===== src/rtl/spi_cmd_master_if.sv =====
// Command-side handshake bundle between the system controller and spi_cmd_master.
// addr/addr_en exist only when SPI_ADDR_PHASE_EN is defined.
interface spi_cmd_master_if #(
  parameter int NUM_CS = 1,
  parameter int LEN_W  = 8
);
  localparam int CS_W = (NUM_CS > 1) ? $clog2(NUM_CS) : 1;

  logic             start;
  logic [7:0]       cmd;
  logic [LEN_W-1:0] rx_len;
  logic [CS_W-1:0]  cs_sel;
`ifdef SPI_ADDR_PHASE_EN
  logic [23:0]      addr;
  logic             addr_en;
`endif
  logic             busy;
  logic             done;
  logic [7:0]       rx_data;
  logic             rx_valid;

`ifdef SPI_ADDR_PHASE_EN
  modport master (output start, cmd, rx_len, cs_sel, addr, addr_en,
                  input  busy, done, rx_data, rx_valid);
  modport slave  (input  start, cmd, rx_len, cs_sel, addr, addr_en,
                  output busy, done, rx_data, rx_valid);
`else
  modport master (output start, cmd, rx_len, cs_sel,
                  input  busy, done, rx_data, rx_valid);
  modport slave  (input  start, cmd, rx_len, cs_sel,
                  output busy, done, rx_data, rx_valid);
`endif
endinterface


===== src/rtl/spi_cmd_master.sv =====
// Mode-0 SPI master: opcode, optional 24-bit address, then rx_len read bytes.
// Defining SPI_ADDR_PHASE_EN adds the address phase (addr/addr_en on the interface).
module spi_cmd_master #(
  parameter int CLK_DIV = 2,
  parameter int NUM_CS  = 1,
  parameter int LEN_W   = 8
) (
  input  logic              clk,
  input  logic              reset_n,
  spi_cmd_master_if.slave   bus,
  output logic              SPICLK,
  output logic              SPIMOSI,
  input  logic              SPIMISO,
  output logic [NUM_CS-1:0] chip_select
);
  localparam int         CS_W     = (NUM_CS > 1) ? $clog2(NUM_CS) : 1;
  localparam logic [7:0] DIV_LAST = 8'(CLK_DIV - 1);

  typedef enum logic [2:0] {
    IDLE, CS_SETUP, SEND_CMD, SEND_ADDR, RECV, CS_HOLD, DONE
  } state_t;

  state_t           state, state_nx;
  logic [7:0]       div_cnt;
  logic             half;
  logic [4:0]       bit_cnt;
  logic [LEN_W-1:0] byte_cnt, byte_nx, len_q;
  logic [31:0]      tx_sh;
  logic [6:0]       rx_sh;
  logic [7:0]       rx_data_q;
  logic             rx_valid_q;
  logic [NUM_CS-1:0] cs_q, cs_dec;
  logic [23:0]      addr_in;
  logic             addr_go;
  logic             accept, shifting, div_end, bit_end, rise, phase_last;

`ifdef SPI_ADDR_PHASE_EN
  logic addr_q;
  assign addr_go = addr_q;
  assign addr_in = bus.addr;
`else
  assign addr_go = 1'b0;
  assign addr_in = '0;
`endif

  assign accept     = (state == IDLE) && bus.start;
  assign shifting   = state inside {SEND_CMD, SEND_ADDR, RECV};
  assign div_end    = (div_cnt == DIV_LAST);
  // half=0 is the SCLK-low half of a bit; MISO is sampled on the edge that raises SCLK
  assign bit_end    = shifting && half && div_end;
  assign rise       = shifting && !half && div_end;
  assign phase_last = (state == SEND_ADDR) ? (bit_cnt == 5'd23) : (bit_cnt == 5'd7);
  assign byte_nx    = byte_cnt + 1'b1;

  assign bus.busy     = (state != IDLE);
  assign bus.done     = (state == DONE);
  assign bus.rx_data  = rx_data_q;
  assign bus.rx_valid = rx_valid_q;
  assign SPICLK       = half;
  assign SPIMOSI      = (state inside {CS_SETUP, SEND_CMD, SEND_ADDR}) && tx_sh[31];
  assign chip_select  = cs_q;

  // Out-of-range cs_sel decodes to all-high, so the transaction runs unselected
  always_comb begin
    cs_dec = '1;
    for (int unsigned i = 0; i < NUM_CS; i++) begin
      if (bus.cs_sel == CS_W'(i)) cs_dec[i] = 1'b0;
    end
  end

  always_comb begin
    state_nx = state;
    case (state)
      IDLE:      if (bus.start) state_nx = CS_SETUP;
      CS_SETUP:  if (div_end) state_nx = SEND_CMD;
      SEND_CMD:
        if (bit_end && phase_last) begin
          if (addr_go)              state_nx = SEND_ADDR;
          else if (len_q != '0)     state_nx = RECV;
          else                      state_nx = CS_HOLD;
        end
      SEND_ADDR:
        if (bit_end && phase_last) state_nx = (len_q != '0) ? RECV : CS_HOLD;
      RECV:
        if (bit_end && phase_last && (byte_nx == len_q)) state_nx = CS_HOLD;
      CS_HOLD:   if (div_end) state_nx = DONE;
      DONE:      state_nx = IDLE;
      default:   state_nx = IDLE;
    endcase
  end

  always_ff @(posedge clk or negedge reset_n) begin
    if (!reset_n) state <= IDLE;
    else          state <= state_nx;
  end

  always_ff @(posedge clk or negedge reset_n) begin
    if (!reset_n) begin
      div_cnt    <= '0;
      half       <= 1'b0;
      bit_cnt    <= '0;
      byte_cnt   <= '0;
      len_q      <= '0;
      tx_sh      <= '0;
      rx_sh      <= '0;
      rx_data_q  <= '0;
      rx_valid_q <= 1'b0;
      cs_q       <= '1;
`ifdef SPI_ADDR_PHASE_EN
      addr_q     <= 1'b0;
`endif
    end else begin
      rx_valid_q <= 1'b0;

      if (state == IDLE || state == DONE || div_end) div_cnt <= '0;
      else                                           div_cnt <= div_cnt + 8'd1;

      if (!shifting)    half <= 1'b0;
      else if (div_end) half <= ~half;

      if (accept) begin
        tx_sh    <= {bus.cmd, addr_in};
        len_q    <= bus.rx_len;
        cs_q     <= cs_dec;
        bit_cnt  <= '0;
        byte_cnt <= '0;
`ifdef SPI_ADDR_PHASE_EN
        addr_q   <= bus.addr_en;
`endif
      end

      if (bit_end) begin
        tx_sh   <= {tx_sh[30:0], 1'b0};
        bit_cnt <= phase_last ? 5'd0 : bit_cnt + 5'd1;
        if (state == RECV && phase_last) byte_cnt <= byte_nx;
      end

      if (rise && state == RECV) begin
        rx_sh <= {rx_sh[5:0], SPIMISO};
        if (phase_last) begin
          rx_data_q  <= {rx_sh, SPIMISO};
          rx_valid_q <= 1'b1;
        end
      end

      if (state == CS_HOLD && div_end) cs_q <= '1;
    end
  end
endmodule

===== src/flat_wrapper.sv =====
// flat-port wrapper written by rule: the top's interface ports become plain ports
module spi_cmd_master_flat 
#(
  parameter int CLK_DIV = 2,
  parameter int NUM_CS  = 1,
  parameter int LEN_W   = 8
)
  (clk, reset_n, SPICLK, SPIMOSI, SPIMISO, chip_select, bus_start, bus_cmd, bus_rx_len, bus_cs_sel, bus_busy, bus_done, bus_rx_data, bus_rx_valid);
  spi_cmd_master_if #(.NUM_CS(NUM_CS), .LEN_W(LEN_W)) bus_i ();
  input  logic clk;
  input  logic reset_n;
  output logic SPICLK;
  output logic SPIMOSI;
  input  logic SPIMISO;
  output logic [NUM_CS-1:0] chip_select;
  input wire logic [$bits(bus_i.start)-1:0] bus_start;
  input wire logic [$bits(bus_i.cmd)-1:0] bus_cmd;
  input wire logic [$bits(bus_i.rx_len)-1:0] bus_rx_len;
  input wire logic [$bits(bus_i.cs_sel)-1:0] bus_cs_sel;
  output wire logic [$bits(bus_i.busy)-1:0] bus_busy;
  output wire logic [$bits(bus_i.done)-1:0] bus_done;
  output wire logic [$bits(bus_i.rx_data)-1:0] bus_rx_data;
  output wire logic [$bits(bus_i.rx_valid)-1:0] bus_rx_valid;
  assign bus_i.start = bus_start;
  assign bus_i.cmd = bus_cmd;
  assign bus_i.rx_len = bus_rx_len;
  assign bus_i.cs_sel = bus_cs_sel;
  assign bus_busy = bus_i.busy;
  assign bus_done = bus_i.done;
  assign bus_rx_data = bus_i.rx_data;
  assign bus_rx_valid = bus_i.rx_valid;
  spi_cmd_master #(.CLK_DIV(CLK_DIV), .NUM_CS(NUM_CS), .LEN_W(LEN_W)) u_core (.clk(clk), .reset_n(reset_n), .bus(bus_i), .SPICLK(SPICLK), .SPIMOSI(SPIMOSI), .SPIMISO(SPIMISO), .chip_select(chip_select));
endmodule

===== config.mk =====
export PLATFORM = asap7
export DESIGN_NAME = spi_cmd_master_flat
export DESIGN_NICKNAME = d
export VERILOG_FILES = /design/src/rtl/spi_cmd_master_if.sv /design/src/rtl/spi_cmd_master.sv /design/src/flat_wrapper.sv
export SDC_FILE = /design/constraint.sdc
export NUM_CORES = 1
export LEC_CHECK = 0
export BUFFER_PORTS_ARGS = -buffer_cell BUFx4_ASAP7_75t_R
export CAP_MARGIN = 25
export CORE_AREA = 1 1 10.4 10.6
export CORNER = TC
export CTS_CLUSTER_SIZE = 28
export DETAILED_ROUTE_END_ITERATION = 6
export DIE_AREA = 0 0 11.4 11.6
export PLACE_DENSITY = 0.8
export SYNTH_ARGS = -nofsm -noshare
export SYNTH_HDL_FRONTEND = slang
export SYNTH_SLANG_ARGS = --single-unit

===== constraint.sdc =====
# times in ps, capacitances in fF
create_clock -name clk -period 302 [get_ports clk]
set_input_delay 60.4 -clock clk [delete_from_list [all_inputs] [get_ports clk]]
set_output_delay 60.4 -clock clk [all_outputs]
set_load 2 [all_outputs]

Word level (Yosys, flattened, before mapping) --
Cells that the tools add are included.
Storage, ports and cells: register bits after elaboration 82, latch bits 0, bits in writable memories 0, memory bits (read-only) 0, input bits 21, output and inout port bits 14, word-level logic and storage cells 79, memories 0
Cells by class: add/subtract/negate cells 3, $mul 0, div/mod/pow operators 0, order comparisons 0, eq/ne operators 16, shift operators 0, muxes and demuxes 24, bitwise operators 1, reductions and logical operators 24
Operators with widths (count):
- 2-to-1 mux 32 bit | 2
- 2-to-1 mux 8 bit | 4
- adder 8 x 1 -> 8 bit, second input constant | 2
- 2-to-1 mux 3 bit | 5
- 2-to-1 mux 5 bit | 3
- case mux 3 bit (5 select lines) | 1
- logical AND 1 bit | 11
- == test 3 bit, second input constant | 3
- 2-to-1 mux 1 bit | 9
- nonzero test 3 bit | 3
- == test 8 x 1 -> 1 bit, second input constant | 1
- == test 8 bit | 1
- nonzero test 8 bit | 1
- == test 3 x 2 -> 1 bit, second input constant | 2
- inequality test 2 x 1 -> 1 bit, second input constant | 3
- inequality test 2 bit, second input constant | 3
- adder 5 x 1 -> 5 bit, second input constant | 1
- == test 5 x 3 -> 1 bit, second input constant | 1
- == test 5 bit, second input constant | 1
- AND reduction 5 bit | 1
- nonzero test 2 bit | 2
- == test 3 x 1 -> 1 bit, second input constant | 1
- logical NOT 3 bit | 1
- logical OR 1 bit | 2
- other kinds (4) | 4

Longest topological paths before layout --
Gate-level depths: netlist of the first run.
depth after elaboration 8, mapped depth 9, gate-level depth less buffers 7

Worst setup path after synthesis of the first run --
OpenSTA, ideal clock, no wires.
path kind flip-flop to flip-flop, start point register u_core.state[0], end point register u_core.byte_cnt[1], setup time 25.6 ps, data arrival time 269.6 ps, data required time 276.4 ps, setup slack 6.8 ps, cell stages (with the launch flop) 8, buffers on the path 1, period minus slack after synthesis 295.2 ps, cell sequence DFFASRHQNx1 -> INVx1 -> AND4x1 -> OA211x2 -> BUFx3 -> NAND3x2 -> OR3x1 -> OAI21x1
On the way: word-level cells in the longest chain between the ends 5, elaborated cells between the ends (all ways) 13, classes of those cells eq/ne: 3; mux: 4; reduce/logical: 6
RTL lines:
- from (decl) | RTL line spi_cmd_master.sv:23 | state_t state, state_nx;
- from (signal assigned) | RTL line spi_cmd_master.sv:94 | else state <= state_nx;
- == test 3 x 2 -> 1 bit, or another cell as far along | RTL line spi_cmd_master.sv:47, spi_cmd_master.sv:52
- 2-to-1 mux 1 bit, or another cell as far along | RTL line spi_cmd_master.sv:52 | assign phase_last = (state == SEND_ADDR) ? (bit_cnt == 5'd23) : (bit_cnt == 5'd7);
- logical AND 1 bit, or another cell as far along | RTL line spi_cmd_master.sv:135 | if (state == RECV && phase_last) byte_cnt <= byte_nx;
- 2-to-1 mux 8 bit or logical AND 1 bit (tied branches) | RTL line spi_cmd_master.sv:135, spi_cmd_master.sv:50
- 2-to-1 mux 8 bit * | RTL line spi_cmd_master.sv:132 | if (bit_end) begin
- to (signal assigned) | RTL line spi_cmd_master.sv:135
- to (decl) | RTL line spi_cmd_master.sv:27 | logic [LEN_W-1:0] byte_cnt, byte_nx, len_q;
Mark *: on every way between the ends. The rest lies on a longest branch, timed or not. A chain may end at the register's enable or synchronous reset.

Final worst setup path of the first run --
start point register u_core.byte_cnt[2], end point register u_core.state[0]
On the way: word-level cells in the longest chain between the ends 5
RTL lines:
- adder 8 x 1 -> 8 bit | RTL line spi_cmd_master.sv:53 | assign byte_nx = byte_cnt + 1'b1;
- == test 8 bit | RTL line spi_cmd_master.sv:85 | if (bit_end && phase_last && (byte_nx == len_q)) state_nx = CS_HOLD;
- logical AND 1 bit | RTL line spi_cmd_master.sv:85
- inequality test 2 bit (no source line)
- AND reduction 5 bit (no source line)
Every way passes these cells.

==> run summary, run 1 <==
Result of the run: finished clean
Wire length of the first global-routing pass: 1360 µm
Startpoint of the most critical register-to-register path: u_core.byte_cnt[2]$_DFF_PN0_
Biggest area consumer among synthesized cells: DFFASRHQNx1
Max-capacitance violation count: 0
Buffer type at the clock tree root: BUFx2
Arrival time worst endpoint: 338 ps
Distinct cell type count after synthesis: 41
Count of state elements after synthesis: 58
# placed instances: 490
Pin count of the biggest net entering global routing: 45
Portion of the post-synthesis area used by sequential elements: 0.473
Final wirelength: 811 µm
Starting density of the core: 0.526
First-iteration detailed-routing DRC count: 61
Num CTS Buffers: 9
FILL cells: 475
Top-Level Pins: 35
M4 wirelength from detailed routing: 52 µm
Final Hold Violating Endpoints: 0
Via count of the first global-routing pass: 3115
Clock latency reported for the late side of the worst-skew pair: 63 ps
Period Utilization, post-route: 0.980
Synthesized area per cell: 0.145 µm²
Max Buffers Root-to-Sink: 2
Final Net Count: 455
Cell types with the highest counts after synthesis: DFFASRHQNx1 (58), INVx1 (52), AO21x1 (28)
Global router's overall resource usage: 0.0780
Kind of end point of the critical path: flop
Hpwl dp: 603 µm
Post-Place Worst Slack: 10.5 ps
Top cells by area, synth: DFFASRHQNx1 (47%), AO21x1 (5.3%), INVx1 (4.9%)
CP cell instances: INVx1 > AND5x1 > XNOR2x2 > AO221x1 > OR3x1 > AOI221x1
Wire length on M3: 432 µm
Slowest stage delay, CP: 83 ps
Die outline width: 11.4 µm
Area added between synthesis and finish: 22.7%
Min cycle time layout: 296 ps
Final RePlAce weighted congestion: 0.554
Clock transition at the registers of the reported paths: 32 ps
Worst slew pin tran: 111 ps
Highest routing layer actually used: M5
Final design utilization: 0.646
Final std cells w/o fill: 509
Worst setup path startpoint: u_core.byte_cnt[2]$_DFF_PN0_
Core Box Area: 88.3 µm²
Power density of the placed cells: 13800 nW/µm²
Cell with the most instances after synthesis: DFFASRHQNx1
Largest clock skew in the final design: 5.57 ps
Share of async-settable or async-resettable flops after synthesis: 1.00
Die ar.: 132 µm²
Crit path required time: 344 ps
H-tree level count: 3
Number of sinks handled by clock tree synthesis: 58
Routed via count: 3131
Worst VDD drop: 0.00447 V
Vertical die dimension: 11.6 µm
Detailed-route vias per instance: 6.15
Synthesized instance count: 320
Power Total: 0.784 mW
Proportion of layout cells with a drive suffix above 1: 0.321
Post-route ant nets: 0
First-pass iteration count of the detailed router: 4
Share of the synthesized area in the top cell type: 0.473
M2 WL: 296 µm
Leakage power total: 43.9 nW
Final number of setup-violating endpoints: 0
Worst slew margin relative to its limit: 0.653
DRC violations left: 0
Maximum fanout along the worst path: 5
IO Port Bufs: 34
Count of warnings emitted by yosys: 1
Total negative slack for setup checks: 0 ps
Slowest stage cell, crit path: DFFASRHQNx1
Cell area after technology mapping: 46.5 µm²
Hold WC Path Type: in2async
Critical Path Source Type: flop
Antenna diode instance count: 0
Final max-slew violation count: 0
Routed length per instance: 1.59 µm
Upper clock frequency limit: 3380 MHz
Floorplan row count: 35
Fin worst setup slack: 6.04 ps
CTS tree: done
Global route overflow: 0
Type of the setup path with the least slack: reg2reg
Prevailing post-synth register cell: DFFASRHQNx1
==> report_power, final <==
part | leakage [nW] | switching [mW] | internal (mW) | total [mW]
combinational | 33.2 | 0.163 | 0.178 | 0.341
clock | 1.79 | 0.0857 | 0.0757 | 0.161
sequential | 8.91 | 0.0422 | 0.240 | 0.282
==> routing by layer <==
layer,vias up,track usage
M7,-,0
M6,0,0
M5,0,0.0271
M4,32,0.0207
M3,143,0.166
M2,1721,0.167
M1,1235,-
==> per-stage QoR <==
stage / hold WS, ps / cell area (µm²)
5_1_grt: 9.89 / 57.0
3_3_place_gp: 62.9 / 55.0
4_1_cts: 13.6 / 56.8
2_1_floorplan: 33.7 / 49.0
6_report: 11.3 / 57.0
3_5_place_dp: 63.0 / 55.0
==> cell families (layout without fill, tap and decap cells) <==
logic type | count (synthesis) | in the layout | share of synthesized area
xor gates and xnor gates | 12 | 12 | 0.0414
DFF | 58 | 58 | 0.473
buffers and inverters | 65 | 127 | 0.0791
other | 1 | 58 | 0.000941
AOI/OAI and AO/OA | 80 | 80 | 0.187
and+or+nand+nor | 104 | 104 | 0.219
==> layout by cell type (no fill, tap or decap), types with 10 or more instances in the layout <==
cell / netlist / routed
AND3x1: 22 / 21
AO21x1: 28 / 28
BUFx2: 6 / 10
BUFx3: 2 / 24
BUFx4: 0 / 34
DFFASRHQNx1: 58 / 58
INVx1: 52 / 51
NAND2x1: 22 / 21
NOR2x1: 13 / 13
OA21x2: 17 / 17
OR3x1: 12 / 12
TIEHIx1: 1 / 58
==> registers in the layout, indices dropped and copies added (netlist names) <==
register / cells
u_core.SPICLK: 1
u_core.bit_cnt: 5
u_core.bus.rx_data: 8
u_core.bus.rx_valid: 1
u_core.byte_cnt: 8
u_core.chip_select: 1
u_core.div_cnt: 8
u_core.len_q: 8
u_core.rx_sh: 7
u_core.state: 3
u_core.tx_sh: 8
==> timing repair <==
item / in CTS / in global routing
pin swaps: 0 / 3
setup endpoints to repair: 1 / 15
setup buffers: 3 / 2
hold buffers: 0 / 0
gates resized for setup: 0 / 3
hold endpoints to repair: 0 / 0
==> worst max-delay path: cells and delay by family, from the launching register on <==
kind	cells	cell delay [ps]
compound gates	2	47
buf+inv	1	21
simple gates	2	84
flops	1	83
xor+xnor	1	41
==> area by class of cell <==
class | count | area (µm²) | area share
clock buffer | 13 | 1.31 | 0.0230
clock inverter | 3 | 0.233 | 0.00409
sequential | 58 | 22.0 | 0.386
tie | 58 | 2.54 | 0.0445
tap | 70 | 2.04 | 0.0358
inverter | 53 | 2.38 | 0.0417
multi-input combinational | 196 | 20.9 | 0.367
timing repair buffer | 58 | 5.57 | 0.0977
==> worst paths after layout <==
path                                                      to  slack [ps]  cells after the start
max in group asynchronous  u_core.bus.rx_data[2]$_DFFE_PN0P_         210                      2
min                             u_core.tx_sh[28]$_DFFE_PN0P_          11                      1
max reg2reg                      u_core.state[0]$_DFFE_PN0P_           6                      6
max                              u_core.state[0]$_DFFE_PN0P_           6                      6
min in group clk                u_core.tx_sh[24]$_DFFE_PN0P_          20                      3
min reg2reg                     u_core.tx_sh[24]$_DFFE_PN0P_          63                      1
No activity file was read; power rests on OpenSTA's default activity.
==> inputs of run 2 (changes only) <==
Settings changed: PLACE_DENSITY 0.8 to 0.75, RECOVER_POWER set to 50.
==> run 2 against run 1 <==
  * Design area is 1.5% higher
  * Sequential share of layout area down 0.57 points
  * Maximum frequency fell by 0.36%
  * Routed wire length up 0.99%
  * Critical endpoint is now u_core.byte_cnt[3]$_DFF_PN0_
  * Largest cell class unchanged
  * Largest power group unchanged
  * Highest routed layer unchanged
==> run summary, run 2 (synthesized netlist as in run 1, its figures left out) <==
Largest clock skew in the final design: 6.13 ps
IO Port Bufs: 34
Buffer type at the clock tree root: BUFx2
Gate power share: 0.458
Proportion of layout cells with a drive suffix above 1: 0.341
Wire length of the first global-routing pass: 1360 µm
Switching Share: 0.374
Crit path required time: 347 ps
Post-Place Worst Slack: 10.3 ps
Worst VDD drop: 0.00472 V
Num CTS Buffers: 9
Kind of end point of the critical path: flop
M2 WL: 310 µm
Worst slew margin relative to its limit: 0.361
Pin count of the biggest net entering global routing: 47
Core Box Area: 88.3 µm²
Maximum fanout along the worst path: 7
Final max-slew violation count: 0
First-iteration detailed-routing DRC count: 89
Final instance area: 57.9 µm²
Global route overflow: 0
Routed via count: 3235
Type of the setup path with the least slack: reg2reg
Period Utilization, post-route: 0.984
Final wirelength: 819 µm
Routed length per instance: 1.58 µm
M4 wirelength from detailed routing: 63 µm
Clock latency reported for the late side of the worst-skew pair: 63 ps
Wire length on M3: 422 µm
Global router's overall resource usage: 0.0775
Hpwl dp: 599 µm
Area added between synthesis and finish: 24.5%
Max Buffers Root-to-Sink: 2
First-pass iteration count of the detailed router: 3
Flop pwr share: 0.356
Clock transition at the registers of the reported paths: 33 ps
Floorplan row count: 35
Upper clock frequency limit: 3370 MHz
Worst slew pin tran: 205 ps
Arrival time worst endpoint: 342 ps
Post-route ant nets: 0
Unrepaired setup endpoints after global routing: yes
Power density of the placed cells: 13800 nW/µm²
Leakage power total: 45.5 nW
Starting density of the core: 0.526
Via count of the first global-routing pass: 3031
P_sw: 0.298 mW
Die outline width: 11.4 µm
Result of the run: finished clean
Max-capacitance violation count: 0
CTS tree: done
DRC violations left: 0
Final Net Count: 465
H-tree level count: 3
Top-Level Pins: 35
Final number of setup-violating endpoints: 0
Min cycle time layout: 297 ps
Detailed-route vias per instance: 6.23
Number of sinks handled by clock tree synthesis: 58
Hold WC Path Type: in2reg
Cell internal pwr: 0.499 mW
Vertical die dimension: 11.6 µm
Power share of the clock group: 0.186
FILL cells: 471
Instance area after placement: 55.1 µm²
Fin worst setup slack: 4.96 ps
Final RePlAce weighted congestion: 0.537
Power Total: 0.797 mW
Highest-count cells in the layout ignoring fill and taps: DFFASRHQNx1 (58), TIEHIx1 (58), INVx1 (50), BUFx4 (32), BUFx3 (30)
Die ar.: 132 µm²
Antenna diode instance count: 0
Total negative slack for setup checks: 0 ps
Critical Path Source Type: flop
Final Hold Violating Endpoints: 0
==> run 2: cell types whose count changed in the layout (fill, tap and decap cells not counted) <==
| cell | before | now |
|---|---|---|
| BUFx2 | 10 | 12 |
| OA211x2 | 3 | 4 |
| INVx1 | 51 | 50 |
| BUFx6f | 0 | 2 |
| INVx3 | 2 | 3 |
| INVx2 | 1 | 2 |
| BUFx3 | 24 | 30 |
| BUFx4f | 0 | 1 |
| AND3x2 | 0 | 1 |
| BUFx10 | 2 | 0 |
| BUFx8 | 1 | 2 |
| BUFx4 | 34 | 32 |
| AND3x1 | 21 | 20 |
==> run 2: worst max-delay path, cell delays in order (launching register included) <==
cell and delay [ps]:
DFFASRHQNx1 67, BUFx3 28, INVx1 14, AND4x1 36, OA211x2 48, AND3x4 40
AND3x1 27, AO21x2 17
==> run 2: final cells by class <==
class                           count  area [µm²]  share of cell area
Clock inverter                      4       0.306             0.00529
Tap cell                           70        2.04              0.0353
Sequential cell                    58        22.0               0.380
Tie cell                           58        2.54              0.0439
Inverter                           53        2.39              0.0413
Timing Repair Buffer               67        6.44               0.111
Clock buffer                       12        1.08              0.0186
Multi-Input combinational cell    197        21.1               0.364
==> run 2: what timing repair did <==
action | CTS | global route
setup buffers | 4 | 9
endpoints found under the setup margin | 2 | 15
hold buffers | 0 | 0
pin swaps | 1 | 6
gates cloned | 0 | 1
resized for setup | 3 | 3
==> run 2: worst paths after layout <==
kind / from / endpoint / slack [ps] / depth (start not counted)
max in group asynchronous: reset_n / u_core.tx_sh[25]$_DFFE_PN0P_ / 159 / 2
max: u_core.state[0]$_DFFE_PN0P_ / u_core.byte_cnt[3]$_DFF_PN0_ / 5 / 7
max reg2reg: u_core.state[0]$_DFFE_PN0P_ / u_core.byte_cnt[3]$_DFF_PN0_ / 5 / 7
min in group asynchronous: reset_n / u_core.tx_sh[27]$_DFFE_PN0P_ / 29 / 1
min: bus_rx_len[6] / u_core.len_q[6]$_DFFE_PN0P_ / 20 / 2
min reg2reg: u_core.tx_sh[24]$_DFFE_PN0P_ / u_core.tx_sh[24]$_DFFE_PN0P_ / 63 / 1
==> run 2: power by group through the flow <==
stage	registers, mW	logic (mW)	clock network (mW)
after floorplan	0.286	0.261	0
after CTS	0.282	0.342	0.148
after global placement	0.290	0.322	0
after global routing	0.288	0.384	0.156
after detailed placement	0.291	0.326	0
final	0.284	0.365	0.148
==> run 2: metal layers <==
metal,global-route usage,vias up,part of all wire
M7,0,-,0
M2,0.173,1796,0.38
M6,0,0,0
M4,0.0225,29,0.077
M5,0.0255,0,0.027
M3,0.158,152,0.52
M1,-,1258,-
==> run 2: metrics by stage <==
stage	instances	util	hold WS (ps)
final	519	0.655	20.3
after global routing	519	0.655	14.3
after CTS	510	0.646	11.4
after detailed placement	490	0.624	64.1
after global placement	490	0.624	62.8
after floorplan	377	-	33.7
